==> src/rtl/iq_pkg.sv <==
`default_nettype none
// ============================================================================
//  Module   : iq_pkg
//  Purpose  : Shared sample type, LO phase / TX state encodings and the
//             saturating negate used by the quadrature mixer.
//  Revision : 1.0
// ============================================================================
package iq_pkg;

    localparam int unsigned c_SAMPLE_W = 5;

    typedef logic signed [c_SAMPLE_W-1:0] sample_t;

    typedef enum logic [1:0] {
        PH0 = 2'd0,
        PH1 = 2'd1,
        PH2 = 2'd2,
        PH3 = 2'd3
    } lo_phase_t;

    typedef enum logic [0:0] {
        TX_IDLE = 1'b0,
        TX_RUN  = 1'b1
    } tx_state_t;

    localparam sample_t c_SAMPLE_MIN = {1'b1, {(c_SAMPLE_W-1){1'b0}}};
    localparam sample_t c_SAMPLE_MAX = {1'b0, {(c_SAMPLE_W-1){1'b1}}};

    // The most negative code has no positive twin; clamp it to full scale.
    function automatic sample_t sat_neg(input sample_t x);
        if (x == c_SAMPLE_MIN) begin
            return c_SAMPLE_MAX;
        end
        return -x;
    endfunction

endpackage
`default_nettype wire

==> src/rtl/iq_tx_fifo.sv <==
`default_nettype none
// ============================================================================
//  Module   : iq_tx_fifo
//  Purpose  : Synchronous FIFO holding one packed {I,Q} baseband pair per
//             entry; read data is the head entry, valid whenever !empty.
//  Revision : 1.0
// ============================================================================
module iq_tx_fifo #(
    parameter  int unsigned DATA_W = 10,
    parameter  int unsigned DEPTH  = 4,
    localparam int unsigned ADDR_W = $clog2(DEPTH),
    localparam int unsigned CNT_W  = $clog2(DEPTH) + 1
) (
    input  logic              clk,
    input  logic              resetn,
    input  logic              push,
    input  logic [DATA_W-1:0] push_data,
    input  logic              pop,
    output logic [DATA_W-1:0] pop_data,
    output logic              full,
    output logic              empty,
    output logic [CNT_W-1:0]  count
);

    localparam logic [CNT_W-1:0] c_DEPTH = CNT_W'(DEPTH);

    generate
        if ((DEPTH < 2) || ((DEPTH & (DEPTH - 1)) != 0)) begin : g_depth_check
            $error("iq_tx_fifo: DEPTH must be a power of two >= 2");
        end
    endgenerate

    logic [DATA_W-1:0] r_mem [DEPTH];
    logic [ADDR_W-1:0] r_wr_ptr;
    logic [ADDR_W-1:0] r_rd_ptr;
    logic [CNT_W-1:0]  r_count;
    logic              w_do_push;
    logic              w_do_pop;

    assign full      = (r_count == c_DEPTH);
    assign empty     = (r_count == '0);
    assign count     = r_count;
    assign pop_data  = r_mem[r_rd_ptr];
    assign w_do_push = push && !full;
    assign w_do_pop  = pop && !empty;

    // Storage needs no reset; occupancy is tracked by the pointers and count.
    always_ff @(posedge clk) begin
        if (w_do_push) begin
            r_mem[r_wr_ptr] <= push_data;
        end
    end

    always_ff @(posedge clk or negedge resetn) begin
        if (!resetn) begin
            r_wr_ptr <= '0;
            r_rd_ptr <= '0;
            r_count  <= '0;
        end else begin
            if (w_do_push) begin
                r_wr_ptr <= r_wr_ptr + 1'b1;
            end
            if (w_do_pop) begin
                r_rd_ptr <= r_rd_ptr + 1'b1;
            end
            case ({w_do_push, w_do_pop})
                2'b10:   r_count <= r_count + 1'b1;
                2'b01:   r_count <= r_count - 1'b1;
                default: r_count <= r_count;
            endcase
        end
    end

endmodule
`default_nettype wire

==> src/rtl/iq_mod_tx.sv <==
`default_nettype none
// ============================================================================
//  Module   : iq_mod_tx
//  Purpose  : fs/4 quadrature upconverter: buffers baseband I/Q and emits one
//             mixed IF sample per DAC request, with priming and underrun.
//  Revision : 1.0
// ============================================================================
module iq_mod_tx
    import iq_pkg::*;
#(
    parameter int unsigned W            = c_SAMPLE_W,
    parameter int unsigned FIFO_DEPTH   = 4,
    parameter int unsigned PRIME_LEVEL  = 2,
    parameter int unsigned IDLE_TIMEOUT = 8,
    parameter int unsigned UCNT_W       = 8
) (
    input  logic                clk,
    input  logic                resetn,
    input  logic                bb_valid_i,
    output logic                bb_ready_o,
    input  logic signed [W-1:0] I_BB,
    input  logic signed [W-1:0] Q_BB,
    input  logic                DAC_rdy_i,
    output logic                mod_iq_valid,
    output logic signed [W-1:0] I_IF,
    output logic signed [W-1:0] Q_IF,
    output logic                underrun_o,
    output logic [UCNT_W-1:0]   underrun_cnt_o
);

    localparam int unsigned c_CNT_W  = $clog2(FIFO_DEPTH) + 1;
    localparam int unsigned c_IDLE_W = $clog2(IDLE_TIMEOUT + 1);

    localparam logic [c_CNT_W-1:0]  c_PRIME     = c_CNT_W'(PRIME_LEVEL);
    localparam logic [c_IDLE_W-1:0] c_IDLE_LAST = c_IDLE_W'(IDLE_TIMEOUT - 1);

    generate
        if (W != c_SAMPLE_W) begin : g_width_check
            $error("iq_mod_tx: W must match iq_pkg::c_SAMPLE_W");
        end
        if ((PRIME_LEVEL < 1) || (PRIME_LEVEL > FIFO_DEPTH)) begin : g_prime_check
            $error("iq_mod_tx: PRIME_LEVEL must be in 1..FIFO_DEPTH");
        end
        if (IDLE_TIMEOUT < 1) begin : g_timeout_check
            $error("iq_mod_tx: IDLE_TIMEOUT must be >= 1");
        end
    endgenerate

    tx_state_t           r_state;
    lo_phase_t           r_phase;
    logic [c_IDLE_W-1:0] r_idle_cnt;
    logic                r_valid;
    sample_t             r_i_if;
    sample_t             r_q_if;
    logic                r_underrun;
    logic [UCNT_W-1:0]   r_ucnt;

    logic                w_push;
    logic                w_pop;
    logic                w_full;
    logic                w_empty;
    logic [c_CNT_W-1:0]  w_count;
    logic [2*W-1:0]      w_fifo_dout;
    sample_t             w_bb_i;
    sample_t             w_bb_q;
    sample_t             w_mix_i;
    sample_t             w_mix_q;

    assign bb_ready_o = !w_full;
    assign w_push     = bb_valid_i && !w_full;
    // Pops only happen on a DAC request in RUN; requests in IDLE are dropped.
    assign w_pop      = (r_state == TX_RUN) && DAC_rdy_i && !w_empty;

    iq_tx_fifo #(
        .DATA_W (2 * W),
        .DEPTH  (FIFO_DEPTH)
    ) u_fifo (
        .clk       (clk),
        .resetn    (resetn),
        .push      (w_push),
        .push_data ({I_BB, Q_BB}),
        .pop       (w_pop),
        .pop_data  (w_fifo_dout),
        .full      (w_full),
        .empty     (w_empty),
        .count     (w_count)
    );

    // An underrun mixes the zero sample so the LO keeps running coherently.
    assign w_bb_i = w_empty ? '0 : sample_t'(w_fifo_dout[2*W-1:W]);
    assign w_bb_q = w_empty ? '0 : sample_t'(w_fifo_dout[W-1:0]);

    always_comb begin
        w_mix_i = w_bb_i;
        w_mix_q = w_bb_q;
        case (r_phase)
            PH0: begin
                w_mix_i = w_bb_i;
                w_mix_q = w_bb_q;
            end
            PH1: begin
                w_mix_i = sat_neg(w_bb_q);
                w_mix_q = w_bb_i;
            end
            PH2: begin
                w_mix_i = sat_neg(w_bb_i);
                w_mix_q = sat_neg(w_bb_q);
            end
            PH3: begin
                w_mix_i = w_bb_q;
                w_mix_q = sat_neg(w_bb_i);
            end
            default: begin
                w_mix_i = '0;
                w_mix_q = '0;
            end
        endcase
    end

    always_ff @(posedge clk or negedge resetn) begin
        if (!resetn) begin
            r_state    <= TX_IDLE;
            r_phase    <= PH0;
            r_idle_cnt <= '0;
            r_valid    <= 1'b0;
            r_i_if     <= '0;
            r_q_if     <= '0;
            r_underrun <= 1'b0;
            r_ucnt     <= '0;
        end else begin
            r_valid <= 1'b0;
            case (r_state)
                TX_IDLE: begin
                    r_phase    <= PH0;
                    r_idle_cnt <= '0;
                    if (w_count >= c_PRIME) begin
                        r_state    <= TX_RUN;
                        r_underrun <= 1'b0;
                    end
                end
                TX_RUN: begin
                    if (DAC_rdy_i) begin
                        r_valid <= 1'b1;
                        r_i_if  <= w_mix_i;
                        r_q_if  <= w_mix_q;
                        r_phase <= lo_phase_t'(r_phase + 2'd1);
                        if (!w_empty) begin
                            r_idle_cnt <= '0;
                        end else begin
                            r_underrun <= 1'b1;
                            if (r_ucnt != '1) begin
                                r_ucnt <= r_ucnt + 1'b1;
                            end
                            if (r_idle_cnt == c_IDLE_LAST) begin
                                r_state    <= TX_IDLE;
                                r_phase    <= PH0;
                                r_idle_cnt <= '0;
                            end else begin
                                r_idle_cnt <= r_idle_cnt + 1'b1;
                            end
                        end
                    end
                end
                default: r_state <= TX_IDLE;
            endcase
        end
    end

    assign mod_iq_valid   = r_valid;
    assign I_IF           = r_i_if;
    assign Q_IF           = r_q_if;
    assign underrun_o     = r_underrun;
    assign underrun_cnt_o = r_ucnt;

endmodule
`default_nettype wire
==> config.mk <==
export PLATFORM = asap7
export DESIGN_NAME = iq_mod_tx
export DESIGN_NICKNAME = d
export VERILOG_FILES = /design/src/rtl/iq_pkg.sv /design/src/rtl/iq_tx_fifo.sv /design/src/rtl/iq_mod_tx.sv
export SDC_FILE = /design/constraint.sdc
export NUM_CORES = 1
export LEC_CHECK = 0
export ABC_AREA = 0
export BUFFER_PORTS_ARGS = -buffer_cell BUFx2_ASAP7_75t_R
export CAP_MARGIN = 25
export CELL_PAD_IN_SITES_DETAIL_PLACEMENT = 1
export CELL_PAD_IN_SITES_GLOBAL_PLACEMENT = 1
export CORE_ASPECT_RATIO = 0.75
export CORE_MARGIN = 1
export CORE_UTILIZATION = 35
export CORNER = WC
export DETAILED_ROUTE_END_ITERATION = 7
export GPL_TIMING_DRIVEN = 0
export PLACE_DENSITY = 0.62
export SLEW_MARGIN = 5
export SYNTH_ARGS = -nofsm -noshare
export SYNTH_HDL_FRONTEND = slang
export SYNTH_HIERARCHICAL = 1
export SYNTH_MINIMUM_KEEP_SIZE = 0
export SYNTH_SLANG_ARGS = --single-unit
export TNS_END_PERCENT = 1
==> constraint.sdc <==
# times in ps, capacitances in fF
create_clock -name clk -period 1040 [get_ports clk]
set_input_delay 0 -clock clk [delete_from_list [all_inputs] [get_ports clk]]
set_output_delay 0 -clock clk [all_outputs]
set_load 3 [all_outputs]
==> flow_summary.json, run 1 <==
{
  "hp-class": "input pin to register",
  "cp.required_ps": 1110,
  "cp.depth": 11,
  "yosys_warnings": 33,
  "power_density_nw_per_um2": 5960,
  "seqPwrFrac_pct": 31.4,
  "setup_tns_ps": 0,
  "avgRoutedWirePerCell_um": 2.16,
  "multi_input_area_um2": 31.2,
  "finalMaxSlewViolations": 0,
  "crit_family": "buffers and inverters",
  "crit_chain": "AND3x1, BUFx3, BUFx4f, INVx1, BUFx3, BUFx2, AND3x1, INVx1, AND3x1, OA211x2, BUFx2",
  "ios": 35,
  "layout_common_cells": "105 x BUFx2, 62 x INVx1, 59 x NAND2x1",
  "tritoncts": "done",
  "synthTopCellsByArea": "DFFASRHQNx1 21%, DFFHQNx1 19%, OA21x2 8.6%, NAND2x1 8.4%, AO21x1 5.0%",
  "dieArea_um2": 234,
  "skew_ps": 6.15,
  "grt.overflow.total": 0,
  "htreeDepth": 3,
  "setup_violations": 0,
  "die_h_um": 13.5,
  "syn_area_per_cell_um2": 0.130,
  "post-route-min-period_ps": 620,
  "grt_max_degree": 35,
  "first_global_vias": 4649,
  "rsz0062_at_grt": "no",
  "syn_inst": 477,
  "slew_headroom_pct": 24.0,
  "route.detailed.drc": 0,
  "hpwl_mm": 1.04,
  "status": "finished clean",
  "postCtsSetupBuffers": 0,
  "endpoint_kind": "register",
  "netlist_area_um2": 61.8,
  "cp-start-kind": "register",
  "reg2reg_depth": 11,
  "clk_pin_slew_ps": 36,
  "via_count": 4706,
  "async_reset_ff_share_pct": 45.9,
  "cts.sinks": 74,
  "ys_seq_elements": 74,
  "switching_share_pct": 39.6,
  "cp.arrival_ps": 690,
  "holdPathStages": 5,
  "clock_latency_ps": 95,
  "coreArea_um2": 173,
  "min-delay-start": "DAC_rdy_i",
  "seq_area_frac_synth_pct": 39.7,
  "power_uw": 435,
  "ys_types": 43,
  "area_growth_pct": 18.0,
  "final_hold_viol_count": 0,
  "fp.dieW_um": 17.3,
  "max_stage_delay_ps": 132,
  "rows": 42,
  "cts_max_path_buffers": 2,
  "crit_fanout": 10,
  "nFillCells": 1140,
  "synth_top_area_share_pct": 20.9,
  "critical_path_class": "register to register",
  "crit_top_cell": "AND3x1",
  "yosys.area.top_type": "DFFASRHQNx1",
  "grt_pass1_wl_mm": 2.38,
  "dp.cells": 627,
  "antenna_cells": 0,
  "mostFrequentLayoutCell": "BUFx2",
  "r2r-start": "u_fifo/count[1]",
  "wl_mm": 1.49,
  "initial_core_util_pct": 35.7,
  "power.share.clock_pct": 9.6,
  "via_per_inst": 6.85,
  "placement.cell_area_um2": 68.1,
  "fmax_mhz": 1610,
  "fin_util_pct": 42.1,
  "power.internal_uw": 262,
  "numCtsBuffers": 9,
  "regArea_um2": 24.6,
  "tightest_slew_ps": 243,
  "combPwrFrac_pct": 59.0,
  "firstDrtPassIters": 4,
  "gr-usage-all-layers_pct": 8.03,
  "critPathBufInv": 7,
  "vdd_ir_drop_max_v": 0.00169,
  "fin_crit_sh_pct": 59.6,
  "cap_violations": 0,
  "fin_nets": 613,
  "synthFlopType": "DFFHQNx1",
  "ant_nets": 0,
  "layout-drive-gt1-share_pct": 42.5,
  "drtIter0Drc": 191,
  "gp_congestion": 0.544,
  "stdcell_count": 687,
  "io_buffer_count": 34,
  "final_cell_area_um2": 72.9,
  "p_leak_nw": 733,
  "cts-root-buf": "BUFx4",
  "cp-startpoint": "u_fifo/count[1]",
  "p_sw_uw": 172,
  "cp_slowest_cell": "DFFASRHQNx1"
}
## cell type report
class | instances | share of cell area, %
clock inverters | 4 | 0.440
repair buffers | 79 | 7.90
tie cells | 34 | 2.04
flip-flops and latches | 74 | 33.7
plain buffers | 37 | 4.24
clock buffers | 11 | 1.66
inverters | 64 | 3.90
well taps | 84 | 3.36
multi-input cells | 300 | 42.8
## power groups by stage
stage               Clock [mW]  Sequential [mW]  Combinational [mW]
finish                  0.0419            0.136               0.257
global placement             0            0.138               0.247
floorplan                    0            0.136               0.210
detailed placement           0            0.139               0.248
CTS                     0.0426            0.137               0.257
global route            0.0447            0.138               0.270
## metrics by stage
| stage | hold slack (ps) | setup slack, ps |
|---|---|---|
| after floorplan | -28.2 | 485 |
| after CTS | 6.18 | 420 |
| after detailed placement | 49.3 | 425 |
| final | 7.36 | 420 |
| after global routing | 8.64 | 394 |
| after global placement | 49.2 | 432 |
## kinds of logic after synthesis
family	synth area share [%]
xor+xnor	2.41
flops	39.7
simple gates	21.9
other cells	0.142
compound gates	26.2
buf+inv	9.60
## worst register-to-register path, delay by kind of cell, from the launching register on
| kind | cells | stage delay [ps] |
|---|---|---|
| buffers and inverters | 7 | 252 |
| and+or+nand+nor | 3 | 165 |
| DFF | 1 | 132 |
| AOI/OAI and AO/OA | 1 | 47 |
## layer usage
metal / GRT usage (%) / up-vias / wire length, um
M5: 1.38 / 0 / 24
M4: 2.47 / 32 / 101
M3: 15.9 / 206 / 702
M6: 0 / 0 / 0
M1: - / 1816 / -
M7: 0 / - / 0
M2: 19.3 / 2652 / 657
## worst paths after layout
check / slack (ps) / to
max: 420 / u_fifo/count[2]
min: 7 / r_idle_cnt[3]
max reg2reg: 420 / u_fifo/count[2]
min reg2reg: 85 / underrun_o
max in group asynchronous: 964 / u_fifo/count[0]
min in group asynchronous: 16 / underrun_cnt_o[2]
## timing repair
item,CTS,global route
hold buffers,45,0
hold endpoints to repair,81,0
gates resized for setup,0,0
## registers in the layout, indices dropped and copies added (netlist names)
register,count
underrun_o,1
I_IF,5
u_fifo/r_rd_ptr,2
Q_IF,5
underrun_cnt_o,8
r_phase,2
r_state,1
u_fifo/r_mem,40
u_fifo/count,3
mod_iq_valid,1
u_fifo/r_wr_ptr,2
r_idle_cnt,4
## synth_stat cells, drive strengths merged (5+ instances only)
master and n:
INV 64, NAND2 61, OA21 52, AO21 45, DFFHQN 40, BUF 37, DFFASRHQN 34, AND3 24
AND2 18, OA211 15, OAI21 8, OR4 8, OR3 7, OR5 7, NOR2 6, XNOR2 6
AND4 5, AOI21 5
(Power assumes the default switching activity.)
==> run 2: changes to the inputs <==
--- a/config.mk
+++ b/config.mk
@@ -16,7 +16,7 @@
 export CORNER = WC
 export DETAILED_ROUTE_END_ITERATION = 7
 export GPL_TIMING_DRIVEN = 0
-export PLACE_DENSITY = 0.62
+export PLACE_DENSITY = 0.64
 export SLEW_MARGIN = 5
 export SYNTH_ARGS = -nofsm -noshare
 export SYNTH_HDL_FRONTEND = slang
==> constraint.sdc (replaced) <==
# times in ps, capacitances in fF
create_clock -name clk -period 550 [get_ports clk]
set_input_delay 0 -clock clk [delete_from_list [all_inputs] [get_ports clk]]
set_output_delay 0 -clock clk [all_outputs]
set_load 3 [all_outputs]
==> flow_summary.json, run 2 (synthesis results as in run 1) <==
{
  "p_leak_nw": 755,
  "crit_family": "compound AO/OA/AOI/OAI gates",
  "ios": 35,
  "final_cell_area_um2": 73.7,
  "tightest_slew_ps": 240,
  "nFillCells": 1133,
  "fmax_mhz": 1850,
  "cts-root-buf": "BUFx4",
  "status": "finished clean",
  "placement.cell_area_um2": 68.1,
  "tritoncts": "done",
  "cap_violations": 0,
  "fin_nets": 610,
  "max_stage_delay_ps": 97,
  "rr_endpoint": "Q_IF[0]",
  "power_density_nw_per_um2": 11300,
  "finalMaxSlewViolations": 0,
  "dieArea_um2": 234,
  "clock_latency_ps": 93,
  "critical_path_class": "register to register",
  "rows": 42,
  "post-route-min-period_ps": 539,
  "fin_crit_sh_pct": 98.1,
  "crit_fanout": 10,
  "route.detailed.drc": 0,
  "antenna_cells": 0,
  "cts_max_path_buffers": 2,
  "via_per_inst": 6.83,
  "firstDrtPassIters": 3,
  "initial_core_util_pct": 35.7,
  "regMostFlops": "u_fifo/r_mem",
  "area_growth_pct": 19.3,
  "cts.sinks": 74,
  "die_h_um": 13.5,
  "numCtsBuffers": 9,
  "avgRoutedWirePerCell_um": 2.03,
  "largest_reg_flops": 40,
  "cp-startpoint": "u_fifo/r_rd_ptr[0]",
  "gp_congestion": 0.536,
  "htreeDepth": 3,
  "endpoint_kind": "register",
  "setup_violations": 0,
  "hpwl_mm": 1.00,
  "r2r-start": "u_fifo/r_rd_ptr[0]",
  "reg2reg_depth": 9,
  "hp-class": "input pin to register",
  "rsz0062_at_grt": "yes",
  "layout_common_cells": "98 x BUFx2, 61 x INVx1, 59 x NAND2x1",
  "mostFrequentLayoutCell": "BUFx2",
  "grt_pass1_wl_mm": 2.24,
  "stdcell_count": 685,
  "dp.cells": 627,
  "critPathBufInv": 3,
  "crit_end": "Q_IF[0]",
  "wl_mm": 1.39,
  "grt_max_degree": 35,
  "coreArea_um2": 173,
  "slew_headroom_pct": 25.0,
  "cp_slowest_cell": "DFFASRHQNx1",
  "crit_chain": "BUFx6f, BUFx4f, OA211x2, AO21x1, BUFx2, OR3x1, OR5x1, AO32x1, AOI21x1",
  "layout-drive-gt1-share_pct": 43.4,
  "cp.arrival_ps": 602,
  "ant_nets": 0,
  "cp.required_ps": 612,
  "drtIter0Drc": 118,
  "final_hold_viol_count": 0,
  "skew_ps": 5.77,
  "clk_pin_slew_ps": 36,
  "cp-start-kind": "register",
  "cp.depth": 9,
  "gr-usage-all-layers_pct": 7.56,
  "io_buffer_count": 34,
  "reg2reg_slack_ps": 11,
  "vdd_ir_drop_max_v": 0.00268,
  "fp.dieW_um": 17.3,
  "first_global_vias": 4575,
  "grt.overflow.total": 0,
  "via_count": 4676
}
[run 2: routing by layer]
| metal | share of wire, % | routed length, um | global-route usage (%) | vias to the layer above |
|---|---|---|---|---|
| M7 | 0 | 0 | 0 | - |
| M6 | 0 | 0 | 0 | 0 |
| M5 | 2.0 | 28 | 1.65 | 0 |
| M4 | 6.5 | 91 | 2.33 | 28 |
| M3 | 47 | 657 | 15.0 | 211 |
| M2 | 44 | 616 | 17.9 | 2628 |
| M1 | - | - | - | 1809 |
[run 2: how the worst min path moves through the flow]
stage,start,end,slack (ps),cells after the start
after floorplan,resetn,I_IF[0],-28,0
after global routing,DAC_rdy_i,r_idle_cnt[3],8,5
after CTS,I_BB[4],u_fifo/r_mem[3][9],0.3,4
final,DAC_rdy_i,r_idle_cnt[3],11,5
after detailed placement,Q_BB[3],u_fifo/r_mem[2][3],51,2
after global placement,Q_BB[3],u_fifo/r_mem[2][3],50,2
[run 2: power breakdown]
group | switching, mW | total (mW) | internal (mW)
clock | 0.0444 | 0.0930 | 0.0485
combinational | 0.239 | 0.488 | 0.248
sequential | 0.0372 | 0.256 | 0.219
[run 2: through the flow]
step / setup WS (ps) / power, mW / utilization [%] / hold WS, ps / setup TNS [ps]
global placement: -47.2 / 0.725 / 39.3 / 50.1 / -263
detailed placement: -48.5 / 0.730 / 39.3 / 50.6 / -290
finish: 10.7 / 0.837 / 42.6 / 10.6 / 0
global route: -2.01 / 0.872 / 42.6 / 8.10 / -2.01
floorplan: 3.49 / 0.655 / - / -28.2 / 0
CTS: -28.7 / 0.835 / 42.3 / 0.329 / -72.8
[run 2: tightest hold or removal path: stages]
cell and delay, ps:
BUFx2 19, BUFx2 27, INVx1 25, AO21x1 34
AND3x1 25
[run 2: repair_timing]
action                                 in CTS  in global routing
gates resized for setup                     3                 16
pin swaps                                   1                  2
setup endpoints to repair                  12                 11
hold buffers                               43                  1
setup buffers                               1                  1
endpoints found under the hold margin      81                  3
[run 2: cell type report]
cell class	count	area [um2]	area share [%]
repair buffers	80	5.85	7.93
tie cells	34	1.49	2.02
clock buffers	14	1.78	2.41
plain buffers	33	3.18	4.31
clock inverters	2	0.175	0.237
multi-input cells	300	31.4	42.6
inverters	64	2.86	3.88
well taps	84	2.45	3.32
flip-flops and latches	74	24.6	33.3
==> run 3: changes to the inputs <==
--- a/config.mk
+++ b/config.mk
@@ -16,7 +16,7 @@
 export CORNER = WC
 export DETAILED_ROUTE_END_ITERATION = 7
 export GPL_TIMING_DRIVEN = 0
-export PLACE_DENSITY = 0.64
+export PLACE_DENSITY = 0.72
 export SLEW_MARGIN = 5
 export SYNTH_ARGS = -nofsm -noshare
 export SYNTH_HDL_FRONTEND = slang
==> flow_summary.json, run 3 (synthesis results as in run 1) <==
{
  "largest_reg_flops": 40,
  "tritoncts": "done",
  "ios": 35,
  "tightest_slew_ps": 245,
  "max_stage_delay_ps": 93,
  "pre_cts_slack_ps": -47.1,
  "hp-class": "input pin to async pin",
  "initial_core_util_pct": 35.7,
  "rsz0062_at_grt": "yes",
  "fin_hold_ws_ps": 10.7,
  "setup_violations": 0,
  "clk_pin_slew_ps": 41,
  "endpoint_kind": "register",
  "via_count": 4666,
  "antenna_cells": 0,
  "cts-root-buf": "BUFx4",
  "post-route-min-period_ps": 547,
  "coreArea_um2": 173,
  "cap_violations": 0,
  "routed.top_layer": "M5",
  "wl_mm": 1.43,
  "fp.dieW_um": 17.3,
  "p_leak_nw": 768,
  "skew_ps": 7.66,
  "fmax_mhz": 1830,
  "dieArea_um2": 234,
  "cp-start-kind": "register",
  "cp_slowest_cell": "DFFASRHQNx1",
  "ant_nets": 0,
  "layout-drive-gt1-share_pct": 44.0,
  "final_hold_viol_count": 0,
  "route.detailed.drc": 0,
  "power_density_nw_per_um2": 11500,
  "cts_max_path_buffers": 2,
  "crit_fanout": 10,
  "cp.arrival_ps": 634,
  "fin_nets": 618,
  "fin_crit_sh_pct": 99.4,
  "layout_common_cells": "103 x BUFx2, 61 x INVx1, 59 x NAND2x1",
  "gr-usage-all-layers_pct": 7.68,
  "drt-m2-wl_um": 636,
  "grt_max_degree": 35,
  "htreeDepth": 3,
  "via_per_inst": 6.73,
  "avgRoutedWirePerCell_um": 2.06,
  "crit_chain": "BUFx6f, BUFx12f, NAND2x1, OA211x2, AO21x1, BUFx6f, OR4x1, BUFx3, AO32x1, AO221x1, OA21x2",
  "area_growth_pct": 20.5,
  "layout_setup_ws_ps": 3.27,
  "cp.required_ps": 638,
  "critical_path_class": "register to register",
  "io_buffer_count": 34,
  "clock_latency_ps": 96,
  "first_global_vias": 4651,
  "grt.overflow.total": 0,
  "rows": 42,
  "gp_congestion": 0.557,
  "finalMaxSlewViolations": 0,
  "critPathBufInv": 4,
  "mostFrequentLayoutCell": "BUFx2",
  "die_h_um": 13.5,
  "crit_family": "compound AO/OA/AOI/OAI gates",
  "hpwl_mm": 1.01,
  "m4WireLength_um": 86,
  "status": "finished clean",
  "crit_top_cell": "BUFx6f",
  "wl_m3_um": 676,
  "slew_headroom_pct": 23.3,
  "cts.sinks": 74,
  "numCtsBuffers": 9,
  "grt_pass1_wl_mm": 2.30,
  "regMostFlops": "u_fifo/r_mem",
  "drtIter0Drc": 105,
  "vdd_ir_drop_max_v": 0.00290,
  "firstDrtPassIters": 2
}
-- run 3: cell count changes in the layout (fill, tap and decap cells not counted), moves of 2 or more --
cell / delta
BUFx10: -2
BUFx2: +5
BUFx6f: +2
INVx6: +2
-- run 3: layout make-up --
cell class                 instances  area, um2
buffer                            33       3.30
clock buffer                      11       1.56
clock inverter                     5      0.525
fill                            1108       98.8
inverter                          64       2.86
multi-input combinational        300       31.3
sequential                        74       24.6
tap                               84       2.45
tie                               34       1.49
timing repair buffer              88       6.43
-- run 3: worst paths after layout --
check,slack [ps],from,cells past startpoint,end
worst max-delay path,3,u_fifo/r_rd_ptr[0],11,Q_IF[4]
min in group clk,12,bb_valid_i,4,u_fifo/r_wr_ptr[0]
worst max register to register,3,u_fifo/r_rd_ptr[0],11,Q_IF[4]
worst min-delay path,11,resetn,4,underrun_o
worst min register to register,82,underrun_o,1,underrun_o
max in group asynchronous,471,resetn,4,Q_IF[3]
-- run 3: per-stage QoR --
step / util, % / std cells / TNS (ps) / instance area (um2) / power, mW
3_5_place_dp: 39.3 / 627 / -262 / 68.1 / 0.730
3_3_place_gp: 39.3 / 627 / -261 / 68.1 / 0.723
5_1_grt: 43.0 / 693 / -5.56 / 74.5 / 0.889
2_1_floorplan: - / 509 / 0 / 63.2 / 0.655
6_report: 43.0 / 693 / 0 / 74.5 / 0.856
4_1_cts: 42.5 / 689 / -21.2 / 73.7 / 0.844
-- run 3: report_power, final --
part	switching (mW)	internal, mW	total, mW
Sequential	0.0375	0.218	0.256
Combinational	0.244	0.257	0.502
Clock	0.0504	0.0481	0.0985
Total	0.332	0.523	0.856
-- run 3: tightest hold or removal path, delay by kind of cell --
kind     cells  cell delay (ps)
buf+inv      4              167
-- run 3: layer usage --
metal	global-route usage, %	vias to the layer above
M3	14.9	191
M1	-	1823
M5	1.93	0
M2	18.5	2618
M4	2.12	34
M6	0	0
M7	0	-
-- run 3: what timing repair did --
| item | CTS | global route |
|---|---|---|
| setup endpoints to repair | 12 | 7 |
| resized for setup | 6 | 14 |
| setup buffers | 1 | 7 |
| endpoints found under the hold margin | 81 | 0 |
| pin swaps | 1 | 2 |
| hold buffers | 46 | 0 |
